### src/rtl/spi_byte_receiver_if.sv
// Byte stream handshake between spi_byte_receiver and its consumer.
// The master drives data/valid and the slave answers with ready.
interface spi_byte_receiver_if;
  logic [7:0] rx_data;
  logic       rx_valid;
  logic       rx_ready;

  modport master (
    output rx_data,
    output rx_valid,
    input  rx_ready
  );

  modport slave (
    input  rx_data,
    input  rx_valid,
    output rx_ready
  );
endinterface

### src/rtl/spi_byte_receiver.sv
// Load-framed serial byte receiver with clk-domain oversampling,
// a small byte FIFO and frame/overflow status reporting.
module spi_byte_receiver #(
  parameter int DEPTH       = 4,
  parameter int SYNC_STAGES = 2
) (
  input  logic                clk,
  input  logic                reset,
  input  logic                sck,
  input  logic                sdi,
  input  logic                load,
  spi_byte_receiver_if.master rx,
  output logic                frame_done,
  output logic                partial_err,
  output logic                overflow,
  output logic [7:0]          byte_count
);

  localparam int AW = $clog2(DEPTH);
  localparam logic [AW:0] FULL = (AW + 1)'(DEPTH);

  typedef enum logic {
    S_IDLE,
    S_RECV
  } state_t;

  logic [SYNC_STAGES-1:0] r_sck_sync;
  logic [SYNC_STAGES-1:0] r_sdi_sync;
  logic [SYNC_STAGES-1:0] r_load_sync;
  logic                   r_sck_d;

  state_t     r_state;
  logic [7:0] r_shift;
  logic [2:0] r_bit_cnt;
  logic [7:0] r_byte_cnt;
  logic       r_frame_done;
  logic       r_partial;

  logic [7:0]    r_mem [DEPTH];
  logic [AW-1:0] r_wptr;
  logic [AW-1:0] r_rptr;
  logic [AW:0]   r_count;
  logic [7:0]    r_last;
  logic          r_overflow;

  logic       w_sck_s;
  logic       w_sdi_s;
  logic       w_load_s;
  logic       w_rise;
  logic [7:0] w_byte;
  logic       w_push;
  logic       w_pop;
  logic       w_full;
  logic       w_empty;
  logic       w_wr;

  assign w_sck_s  = r_sck_sync[SYNC_STAGES-1];
  assign w_sdi_s  = r_sdi_sync[SYNC_STAGES-1];
  assign w_load_s = r_load_sync[SYNC_STAGES-1];
  assign w_rise   = w_sck_s & ~r_sck_d;
  assign w_byte   = {r_shift[6:0], w_sdi_s};

  assign w_push = (r_state == S_RECV) & w_load_s
                & w_rise & (r_bit_cnt == 3'd7);
  assign w_empty = (r_count == '0);
  assign w_full  = (r_count == FULL);
  assign w_pop   = ~w_empty & rx.rx_ready;
  // A full FIFO still accepts a byte when the head leaves this cycle.
  assign w_wr    = w_push & (~w_full | w_pop);

  always_ff @(posedge clk or posedge reset) begin
    if (reset) begin
      r_sck_sync  <= '0;
      r_sdi_sync  <= '0;
      r_load_sync <= '0;
      r_sck_d     <= 1'b0;
    end else begin
      r_sck_sync  <= {r_sck_sync[SYNC_STAGES-2:0], sck};
      r_sdi_sync  <= {r_sdi_sync[SYNC_STAGES-2:0], sdi};
      r_load_sync <= {r_load_sync[SYNC_STAGES-2:0], load};
      r_sck_d     <= w_sck_s;
    end
  end

  always_ff @(posedge clk or posedge reset) begin
    if (reset) begin
      r_state      <= S_IDLE;
      r_shift      <= '0;
      r_bit_cnt    <= '0;
      r_byte_cnt   <= '0;
      r_frame_done <= 1'b0;
      r_partial    <= 1'b0;
    end else begin
      r_frame_done <= 1'b0;
      r_partial    <= 1'b0;
      unique case (r_state)
        S_IDLE: begin
          if (w_load_s) begin
            r_state    <= S_RECV;
            r_shift    <= '0;
            r_bit_cnt  <= '0;
            r_byte_cnt <= '0;
          end
        end
        S_RECV: begin
          if (!w_load_s) begin
            r_state      <= S_IDLE;
            r_frame_done <= 1'b1;
            r_partial    <= (r_bit_cnt != 3'd0);
          end else if (w_rise) begin
            r_shift   <= w_byte;
            r_bit_cnt <= r_bit_cnt + 3'd1;
            if (r_bit_cnt == 3'd7 && r_byte_cnt != 8'hFF)
              r_byte_cnt <= r_byte_cnt + 8'd1;
          end
        end
        default: r_state <= S_IDLE;
      endcase
    end
  end

  always_ff @(posedge clk or posedge reset) begin
    if (reset) begin
      for (int i = 0; i < DEPTH; i++)
        r_mem[i] <= '0;
      r_wptr     <= '0;
      r_rptr     <= '0;
      r_count    <= '0;
      r_last     <= '0;
      r_overflow <= 1'b0;
    end else begin
      if (w_wr) begin
        r_mem[r_wptr] <= w_byte;
        r_wptr        <= r_wptr + 1'b1;
      end
      if (w_push && !w_wr)
        r_overflow <= 1'b1;
      if (w_pop) begin
        r_rptr <= r_rptr + 1'b1;
        r_last <= r_mem[r_rptr];
      end
      unique case ({w_wr, w_pop})
        2'b10:   r_count <= r_count + 1'b1;
        2'b01:   r_count <= r_count - 1'b1;
        default: r_count <= r_count;
      endcase
    end
  end

  // Once empty, keep showing the last byte handed out.
  assign rx.rx_data  = w_empty ? r_last : r_mem[r_rptr];
  assign rx.rx_valid = ~w_empty;
  assign frame_done  = r_frame_done;
  assign partial_err = r_partial;
  assign overflow    = r_overflow;
  assign byte_count  = r_byte_cnt;

endmodule
### src/flat_wrapper.sv
// flat-port wrapper written by rule: the top's interface ports become plain ports
module spi_byte_receiver_flat 
#(
  parameter int DEPTH       = 4,
  parameter int SYNC_STAGES = 2
)
  (clk, reset, sck, sdi, load, frame_done, partial_err, overflow, byte_count, rx_rx_data, rx_rx_valid, rx_rx_ready);
  spi_byte_receiver_if rx_i ();
  input  logic clk;
  input  logic reset;
  input  logic sck;
  input  logic sdi;
  input  logic load;
  output logic frame_done;
  output logic partial_err;
  output logic overflow;
  output logic [7:0] byte_count;
  output wire logic [$bits(rx_i.rx_data)-1:0] rx_rx_data;
  output wire logic [$bits(rx_i.rx_valid)-1:0] rx_rx_valid;
  input wire logic [$bits(rx_i.rx_ready)-1:0] rx_rx_ready;
  assign rx_rx_data = rx_i.rx_data;
  assign rx_rx_valid = rx_i.rx_valid;
  assign rx_i.rx_ready = rx_rx_ready;
  spi_byte_receiver #(.DEPTH(DEPTH), .SYNC_STAGES(SYNC_STAGES)) u_core (.clk(clk), .reset(reset), .sck(sck), .sdi(sdi), .load(load), .rx(rx_i), .frame_done(frame_done), .partial_err(partial_err), .overflow(overflow), .byte_count(byte_count));
endmodule
### config.mk
export PLATFORM = ihp-sg13g2
export DESIGN_NAME = spi_byte_receiver_flat
export DESIGN_NICKNAME = d
export VERILOG_FILES = /design/src/rtl/spi_byte_receiver_if.sv /design/src/rtl/spi_byte_receiver.sv /design/src/flat_wrapper.sv
export SDC_FILE = /design/constraint.sdc
export NUM_CORES = 1
export LEC_CHECK = 0
export BUFFER_PORTS_ARGS = -buffer_cell sg13g2_buf_1
export CORE_MARGIN = 25
export CORE_UTILIZATION = 60
export CTS_CLUSTER_DIAMETER = 200
export DETAILED_ROUTE_END_ITERATION = 10
export PLACE_DENSITY = 0.87
export RECOVER_POWER = 100
export REMOVE_ABC_BUFFERS = 1
export SETUP_SLACK_MARGIN = 0.4
export SLEW_MARGIN = 0
export SYNTH_ARGS = -nofsm -noshare
export SYNTH_HDL_FRONTEND = slang
export SYNTH_SLANG_ARGS = --single-unit
export TNS_END_PERCENT = 100
### constraint.sdc
create_clock -name clk -period 5.4 [get_ports clk]
set_clock_uncertainty 0.1 [all_clocks]
set_input_delay 0.27 -clock clk [delete_from_list [all_inputs] [get_ports clk]]
set_output_delay 0.27 -clock clk [all_outputs]
set_load 0.05 [all_outputs]
Word-level counts from Yosys, hierarchy flattened

Index checks and enable logic that the tools add are counted.

Register bits after elaboration: 76

Add/subtract/negate cells: 6
$lt $le $gt $ge: 3
Eq/ne operators: 9
Multiplexer cells: 25
Bitwise logic cells: 13
Reductions and logical operators: 9

Operators with widths:

| operator                                                 | count |
|---|---|
| 2-to-1 mux 8 bit                                         | 8 |
| bitwise mux 32 bit                                       | 1 |
| binary-select mux 8 bit (select 2 bit)                   | 1 |
| demux 8 bit (select 2 bit)                               | 1 |
| case mux 8 bit (2 select lines)                          | 1 |
| 2-to-1 mux 7 bit                                         | 2 |
| case mux 7 bit (2 select lines)                          | 1 |
| case mux 3 bit (2 select lines)                          | 2 |
| 2-to-1 mux 3 bit                                         | 3 |
| adder 8 x 1 -> 8 bit, second input constant              | 1 |
| != test 8 bit, second input constant                     | 1 |
| adder 3 x 1 -> 3 bit, second input constant              | 2 |
| AND 1 bit                                                | 6 |
| equality test 3 bit, second input constant               | 2 |
| greater-or-equal comparator 3 bit, second input constant | 2 |
| inverter 2 -> 3 bit                                      | 2 |
| 2-to-1 mux 1 bit                                         | 5 |
| adder 2 x 1 -> 2 bit, second input constant              | 2 |
| != test 2 x 1 -> 1 bit, second input constant            | 2 |
| != test 2 bit, second input constant                     | 2 |
| inverter 1 bit                                           | 4 |
| AND reduction 4 bit                                      | 1 |
| logical AND 1 bit                                        | 3 |
| logical NOT 3 bit                                        | 1 |
| other kinds (9)                                          | 9 |

Depth between registers and ports, before layout

Gate-level depths: netlist of run 1.

Depth after elaboration: 7
Mapped depth: 6

Worst setup path after synthesis of run 1

Ideal clock, no wire load.

Path kind: reg-to-output
Start point: register u_core.r_rptr[1]
End point: output rx_rx_data[0]
Arrival: 0.986 ns
Data required time: 5.030 ns
Path slack: 4.044 ns
Stages on the path, launching flop included: 4
Path buffers: 1
Cell sequence: dfrbpq_1 buf_1 mux4_1 mux2_1

Cells in the longest elaborated chain, start to end: 5

RTL lines:

| item                                                 | line                     | source |
|---|---|---|
| start, declared                                      | spi_byte_receiver.sv:41  | `logic [AW-1:0] r_rptr;` |
| start signal, assigned                               | spi_byte_receiver.sv:139 | `r_rptr <= r_rptr + 1'b1;` |
| inverter 2 -> 3 bit (not written as such)            | spi_byte_receiver.sv:151 | `assign rx.rx_data = w_empty ? r_last : r_mem[r_rptr];` |
| binary-select mux 8 bit (select 2 bit)               | spi_byte_receiver.sv:151 |  |
| 2-to-1 mux 8 bit (not written as such) (2 in series) | spi_byte_receiver.sv:151 |  |
| 2-to-1 mux 8 bit                                     | spi_byte_receiver.sv:151 |  |
| end, declared                                        | flat_wrapper.sv:18       | `output wire logic [$bits(rx_i.rx_data)-1:0] rx_rx_data;` |

No other way between the ends. The select of a mux whose other input is x is not followed.

Worst setup path after layout of run 1

Start point: register u_core.r_load_sync[1]
End point: register u_core.r_mem[26] (netlist bit)

Cells in the longest elaborated chain, start to end: 4

RTL lines:

| item                          | line                     | source |
|---|---|---|
| start, declared               | spi_byte_receiver.sv:29  | `logic [SYNC_STAGES-1:0] r_load_sync;` |
| start signal, assigned        | spi_byte_receiver.sv:80  | `r_load_sync <= {r_load_sync[SYNC_STAGES-2:0], load};` |
| AND 1 bit                     | spi_byte_receiver.sv:63  | `assign w_push = (r_state == S_RECV) & w_load_s` |
| AND 1 bit (2 in series)       | spi_byte_receiver.sv:64  | `& w_rise & (r_bit_cnt == 3'd7);` |
| AND 1 bit                     | spi_byte_receiver.sv:69  | `assign w_wr = w_push & (~w_full \| w_pop);` |
| end signal, assigned by index | spi_byte_receiver.sv:133 | `r_mem[r_wptr] <= w_byte;` |
| end, declared                 | spi_byte_receiver.sv:39  | `logic [7:0] r_mem [DEPTH];` |

No other way between the ends.
A chain may end at the register's enable or synchronous reset.

==> results of run 1 <==
[cells in the final DEF (no fill, tap or decap), types with 6 or more instances in the layout]
cell type	Yosys	layout
mux4_1	8	8
xnor2_1	6	6
and4_1	7	7
buf_8	1	16
inv_1	18	22
o21ai_1	11	11
nor3_1	13	13
nor2_1	9	9
dfrbpq_1	76	76
mux2_1	49	49
nand4_1	8	8
a21oi_1	12	12
nand2_1	11	12
buf_1	10	46
[worst register-to-register path, stage by stage (launching register included)]
cell	delay (ns)
dfrbpq_1	0.25
nand2_1	0.19
or2_1	0.18
nor4_1	0.85
mux2_1	0.32
[cells by family after synthesis]
group | after synthesis | share of synthesized area [%]
flip-flops | 76 | 59.9
multiplexers | 57 | 19.2
buffers and inverters | 32 | 3.56
AO/OA/AOI/OAI | 30 | 4.84
XOR/XNOR | 6 | 1.40
AND/OR/NAND/NOR | 70 | 11.1
[report_power, final]
group	internal (uW)	switching, uW	total, uW
Combinational	104	68.9	173
Clock	225	144	369
Sequential	793	23.6	816
[final timing paths]
path	from	endpoint	depth (start not counted)
max	u_core.r_load_sync[1]$_DFF_PP0_	u_core.r_mem[26]$_DFFE_PP0P_	4
min reg2reg	u_core.r_load_sync[0]$_DFF_PP0_	u_core.r_load_sync[1]$_DFF_PP0_	0
min	u_core.r_load_sync[0]$_DFF_PP0_	u_core.r_load_sync[1]$_DFF_PP0_	0
max reg2reg	u_core.r_load_sync[1]$_DFF_PP0_	u_core.r_mem[26]$_DFFE_PP0P_	4
max in group asynchronous	reset	u_core.partial_err$_DFF_PP0_	5
min in group asynchronous	reset	u_core.r_shift[5]$_DFFE_PP0P_	2
[area by class of cell]
type | count | area [sq um] | share of cell area, %
Sequential cell | 76 | 3720 | 54.2
Timing Repair Buffer | 49 | 383 | 5.57
Clock inverter | 4 | 21.8 | 0.317
Inverter | 18 | 98.0 | 1.43
Multi-Input combinational cell | 163 | 2260 | 32.8
Clock buffer | 17 | 392 | 5.70
[flip-flops by register name, indices dropped and copies added (netlist names)]
register,flops
u_core.r_shift,7
u_core.r_bit_cnt,3
u_core.r_sdi_sync,2
u_core.r_wptr,2
u_core.r_mem,32
u_core.frame_done,1
u_core.partial_err,1
u_core.r_last,8
u_core.r_rptr,2
u_core.r_count,3
u_core.r_sck_d,1
u_core.r_load_sync,2
u_core.r_state,1
u_core.r_sck_sync,2
u_core.byte_count,8
u_core.overflow,1
[metal layers]
layer   vias to the layer above  GRT usage [%]  part of all wire (%)
Metal1                     1161              -                     -
Metal2                     1003           14.8                    54
Metal3                       22           8.87                    45
Metal4                        0         0.0386                   1.3
Metal5                        -              0                     0
[through the flow]
step                instances  worst slack [ns]  cell area (sq um)  hold WS (ns)  power (uW)
floorplan                 257              3.50               6090        0.0836         965
global placement          303              3.75               6430        0.0838         992
detailed placement        303              3.75               6430        0.0853         996
CTS                       327              3.40               6890        0.0954        1360
global route              327              3.21               6870        0.0962        1400
finish                    327              3.39               6870        0.0916        1360
==> run summary, run 1 <==
Data arrives at the worst endpoint at 2.12 ns. The total of buffers placed on input and output ports is 25. The weighted congestion reported at the end of routability-driven placement came out at 0.459. The clock edge transition at the registers on the reported setup and hold paths is 0.03 ns. Setup repair after global routing left no endpoint under its margin. The vertical die dimension is 152 um. The global routing usage summed across all routing layers came out at 5.77%.

On the worst path, the slowest cell contributes a delay of 0.85 ns. For this block, wires on Metal2 add up to 4870 um. The final global-route overflow total came out at 0. The maximum clock frequency is 498 MHz.

The reported leakage power came out at 0.242 uW. The total number of yosys warnings came out at 1. The total negative slack came out at 0 ns. The worst register-to-register path has a setup slack of 3.39 ns. The initial detailed-routing violation count came out at 185. The area enclosed by the die boundary came out at 0.0230 sq mm.

The total of max-cap violations came out at 0. In this run the mean area of a mapped cell was 22.9 sq um. The most common cell in the synthesized netlist is dfrbpq_1. The via count of the first global-routing pass is 2,367.

The length of routed Metal3 wiring came out at 4020 um. Tap insertion was completed with 0 tapcells. At the end of the flow, the number of nets in the layout was 331. The number of DRC violations after detailed routing is 0. The actual slew at the worst max-slew pin is 1.07 ns. The number of nets with antenna violations after detailed routing is 0.

The synthesized design spends more area on one cell type than any other, namely dfrbpq_1. The count of antenna diodes in the layout came out at 0. The flip-flop and latch count after synthesis is 76.

The final hold violation count is 0. The clock network latency to the later pin of the worst-skew pair is 0.33 ns. In this run the worst hold path is classified as reg2reg. The CTS H-tree depth is 4.

The number of max-fanout violations in the final report is 1. Setup violations remaining at the end of the flow were counted as 0. In this run the count of I/O pins placed on the die edge is 26. The part of the Yosys area used for sequential elements came out at 59.9%. The number of filler instances in the final layout came out at 405. Summed over all nets, wire length on Metal4 after detailed routing comes to 115 um.

The pin count of the biggest net entering global routing is 17. The instance count of the mapped netlist came out at 271. The first global-routing pass estimated 15,200 um of wire. The number of buffers added to fix hold violations after cts came out at 3. The distinct cell type count after synthesis came out at 29. The minimum clock period is 2.01 ns. The critical path contains buffers and inverters numbering 0 combined. The row count is 26.

The critical path required time is 5.51 ns. The number of clock sinks seen by CTS came out at 76. The commonest cells after synthesis are dfrbpq_1, mux2_1, inv_1. STA classifies the critical path startpoint as a flop.

The maximum clock path buffer count is 2. The setup path with the least slack is of type reg2reg. The worst setup path is captured at a flop. The overall die width is 152 um. The slowest stage of the critical path belongs to the cell nor4_1. The clock root buffer is buf_4. The final count of pins violating max slew is 0. The total number of vias is 2,186. The initial antenna violation count came to 0. The final period utilization came out at 37.2%. The utilization after layout is 69.1%. The share of final-layout standard cells stronger than drive strength 1 came out at 5.50%. The total power per unit cell area is 198 mW/mm^2. The share of synthesized area in the top cell type comes to 59.9%. The CTS buffer count is 17.

The number of detailed-route iterations in the first pass is 4. In this design, the largest share of critical-path delay is due to simple AND/OR/NAND/NOR gates. The maximum resistive drop on vdd came out at 0.00240 V. The initial core utilization is 62.4%.

The number of gates resized after cts came out at 0. The number of buffers inserted to repair setup after CTS is 0. The max-slew headroom at the worst pin is 57.2%. After detailed routing, the average wire length per cell comes to 27.6 um.

The TritonCTS clock tree is built. In the post-synthesis netlist, the biggest area contributors are dfrbpq_1, mux2_1, mux4_1. Walking the worst path, the cells encountered are nand2_1, or2_1, nor4_1, mux2_1.

The HPWL after detailed placement is 6590 um. The run finished, with violations left. The per-cell via count in the routed design came out at 6.69.

The worst-path maximum fanout came out at 8. After floorplanning, the core was sized to cover 0.00995 sq mm. The checks that failed: fanout limit. Among all flip-flop cells after synthesis, the most frequent one is dfrbpq_1. The layout overhead on the synthesized area came out at 10.6%. For this block, the routed nets add up to 9010 um of wire. The synthesized area came out at 0.00622 sq mm.
Note: power is estimated with default switching activity, not from simulation.
==> run 2, diff against run 1 <==
--- a/config.mk
+++ b/config.mk
@@ -7,10 +7,10 @@
 export LEC_CHECK = 0
 export BUFFER_PORTS_ARGS = -buffer_cell sg13g2_buf_1
 export CORE_MARGIN = 25
-export CORE_UTILIZATION = 60
+export CORE_UTILIZATION = 59
 export CTS_CLUSTER_DIAMETER = 200
 export DETAILED_ROUTE_END_ITERATION = 10
-export PLACE_DENSITY = 0.87
+export PLACE_DENSITY = 0.86
 export RECOVER_POWER = 100
 export REMOVE_ABC_BUFFERS = 1
 export SETUP_SLACK_MARGIN = 0.4
==> constraint.sdc (replaced) <==
create_clock -name clk -period 1.96 [get_ports clk]
set_clock_uncertainty 0.1 [all_clocks]
set_input_delay 0.098 -clock clk [delete_from_list [all_inputs] [get_ports clk]]
set_output_delay 0.098 -clock clk [all_outputs]
set_load 0.05 [all_outputs]
==> run 2 against run 1 <==
Net effect:
- the flow still finishes with violations (fanout limit)
- clock-buffer cell count unchanged
- power increased to 2.8 times the previous value
- non-clock buffer count increased by 7
- largest power group unchanged
==> run summary, run 2 (synthesis results as in run 1) <==
Ranked by flip-flop count, first place goes to u_core.r_mem. In this run the worst hold path is classified as reg2reg. The maximum resistive drop on vdd is 0.00483 V. The final count of pins violating max slew came out at 0. The CTS H-tree depth came out at 4.

The number of primary I/O pins is 26. Setup violations remaining at the end of the flow were counted as 0. The maximum clock path buffer count came out at 2. The worst-path maximum fanout is 8. The cell depth of the worst hold path is 0. In the routed design, unresolved DRC markers number 0. The per-cell via count in the routed design is 7.06. The total number of vias is 2,358. The share of final-layout standard cells stronger than drive strength 1 came out at 6.59%. The final period utilization is 83.8%. Across the run, the number of max-cap violations was 0. For this configuration, the core starts out at a cell density of 62.2%. For hold timing, the worst endpoint is u_core.r_sdi_sync[1]$_DFF_PP0_. During placement, the flow inserted port buffers numbering 25. The initial antenna violation count came out at 0. The pin count of the biggest net entering global routing is 17.

The weighted congestion reported at the end of routability-driven placement is 0.443. The row count came out at 26. The signal arrival time at the worst endpoint came out at 1.44 ns. The clock root buffer is buf_4. For this run, the detailed router's first-pass iteration total came to 4. In the layout the commonest cells are dfrbpq_1, mux2_1, buf_1, inv_1, buf_8.

The CTS buffer count is 17. The worst setup path is of the reg2out kind. The run finished, with violations left.

The worst setup path is launched from a flop. Summed over all layers, the global routing overflow is 0. The design received a total of 0 well taps at floorplan. The worst setup path is captured at an output pin. After clock tree synthesis, the clock-pin slew on the worst setup and hold paths is 0.03 ns. The number of flip-flops under the largest register name came out at 32.

The count of antenna diodes in the layout is 0. The number of max-fanout violations in the final report came out at 1. The clock network latency to the later pin of the worst-skew pair is 0.33 ns. The overall die width came out at 153 um.

The TritonCTS clock tree is built. Dividing the detail-routed wire length by the instance count gives 31.1 um. The final reports fail on fanout limit. The area growth from synthesis to layout is 11.9%. The count of nets left with antenna violations once routing finished came out at 0.

The critical path required time is 1.76 ns. The max-slew headroom at the worst pin came out at 85.3%. The total negative slack is 0 ns. The count of nets after finishing is 338. The via count of the first global-routing pass came out at 2,456. The terminus of the critical flop-to-flop path is u_core.byte_count[5]$_DFFE_PP0P_. The area inside the core boundary is 0.0100 sq mm.

The first global-routing pass estimated 16,600 um of wire. The initial detailed-routing violation count is 205. The global routing usage summed across all routing layers is 6.28%. The startpoint identified for the worst register-to-register timing path is u_core.r_load_sync[1]$_DFF_PP0_. The worst setup slack before clock tree synthesis came out at 0.322 ns. In this run the most critical hold path is launched from u_core.r_sdi_sync[0]$_DFF_PP0_.

The slack of the worst reg-to-reg path is 0.40 ns. The number of filler instances in the final layout came out at 406. Power spread over the standard cell area amounts to 542 mW/mm^2. Setup repair after global routing could not meet its margin everywhere. The number of cells on the worst reg-to-reg path is 5.

At the pin with the least slew margin, the transition time is 0.370 ns. The reported leakage power came out at 0.239 uW. The final hold violation count came to 0. CTS saw 76 sinks. The sum of routed wire length over all layers is 10,400 um. The most common cell after layout, fill and taps aside is dfrbpq_1. The maximum clock frequency is 609 MHz. The vertical die dimension came out at 153 um. After layout, the worst setup slack is 0.317 ns. The area enclosed by the die boundary is 0.0233 sq mm. Once detailed placement completed, the half-perimeter wirelength came to 7110 um. The minimum clock period is 1.64 ns.
==> run 2: critical path: stages (launching register included) <==
cell and delay, ns:
dfrbpq_1 0.18, buf_1 0.13, nor3_1 0.16, buf_1 0.25, mux2_1 0.22, buf_1 0.18
==> run 2: worst max path at each step <==
stage | from | end | slack, ns | cells after the start
after floorplan | reset | u_core.byte_count[0]$_DFFE_PP0P_ | 0.23 | 1
after global placement | u_core.r_bit_cnt[1]$_DFFE_PP0P_ | u_core.r_mem[10]$_DFFE_PP0P_ | 0.39 | 4
after detailed placement | u_core.r_bit_cnt[1]$_DFFE_PP0P_ | u_core.r_mem[8]$_DFFE_PP0P_ | 0.32 | 4
after CTS | u_core.r_load_sync[1]$_DFF_PP0_ | u_core.byte_count[5]$_DFFE_PP0P_ | 0.40 | 5
after global routing | u_core.r_count[0]$_DFFE_PP0P_ | rx_rx_data[0] | 0.20 | 5
final | u_core.r_count[0]$_DFFE_PP0P_ | rx_rx_data[7] | 0.32 | 5
==> run 2: final cells by class <==
cell class                      count  area, sq um  area share, %
Clock inverter                      4         21.8          0.313
Timing Repair Buffer               56          459           6.60
Sequential cell                    76         3720           53.6
Multi-Input combinational cell    163         2260           32.5
Clock buffer                       17          392           5.64
Inverter                           18         98.0           1.41
==> run 2: report_power, final <==
group | internal (uW) | switching, uW
clock network | 620 | 389
registers | 2190 | 69.8
logic | 299 | 205
==> run 2: through the flow <==
| step | total power [uW] | cells | instance area (sq um) | utilization [%] | hold slack [ns] |
|---|---|---|---|---|---|
| 2_1_floorplan | 2660 | 257 | 6090 | - | 0.0302 |
| 3_3_place_gp | 2730 | 304 | 6440 | 64.4 | 0.0829 |
| 3_5_place_dp | 2750 | 304 | 6440 | 64.4 | 0.0832 |
| 4_1_cts | 3790 | 334 | 7020 | 70.2 | 0.0483 |
| 5_1_grt | 3880 | 334 | 6950 | 69.5 | 0.0960 |
| 6_report | 3770 | 334 | 6950 | 69.5 | 0.0931 |
==> run 2: what timing repair did <==
| item | CTS | global route |
|---|---|---|
| hold buffers | 4 | 0 |
| resized for setup | 10 | 6 |
| cloned | 0 | 0 |
| setup buffers | 5 | 0 |
| pin swaps | 5 | 0 |
| hold endpoints to repair | 6 | 0 |
| setup endpoints to repair | 41 | 10 |
==> run 2: metal layers <==
metal   vias to the layer above  wire (um)  global-route usage [%]
Metal2                     1112       5700                    17.0
Metal5                        -          0                       0
Metal3                       71       4170                    8.79
Metal4                        0        512                   0.327
Metal1                     1175          -                       -
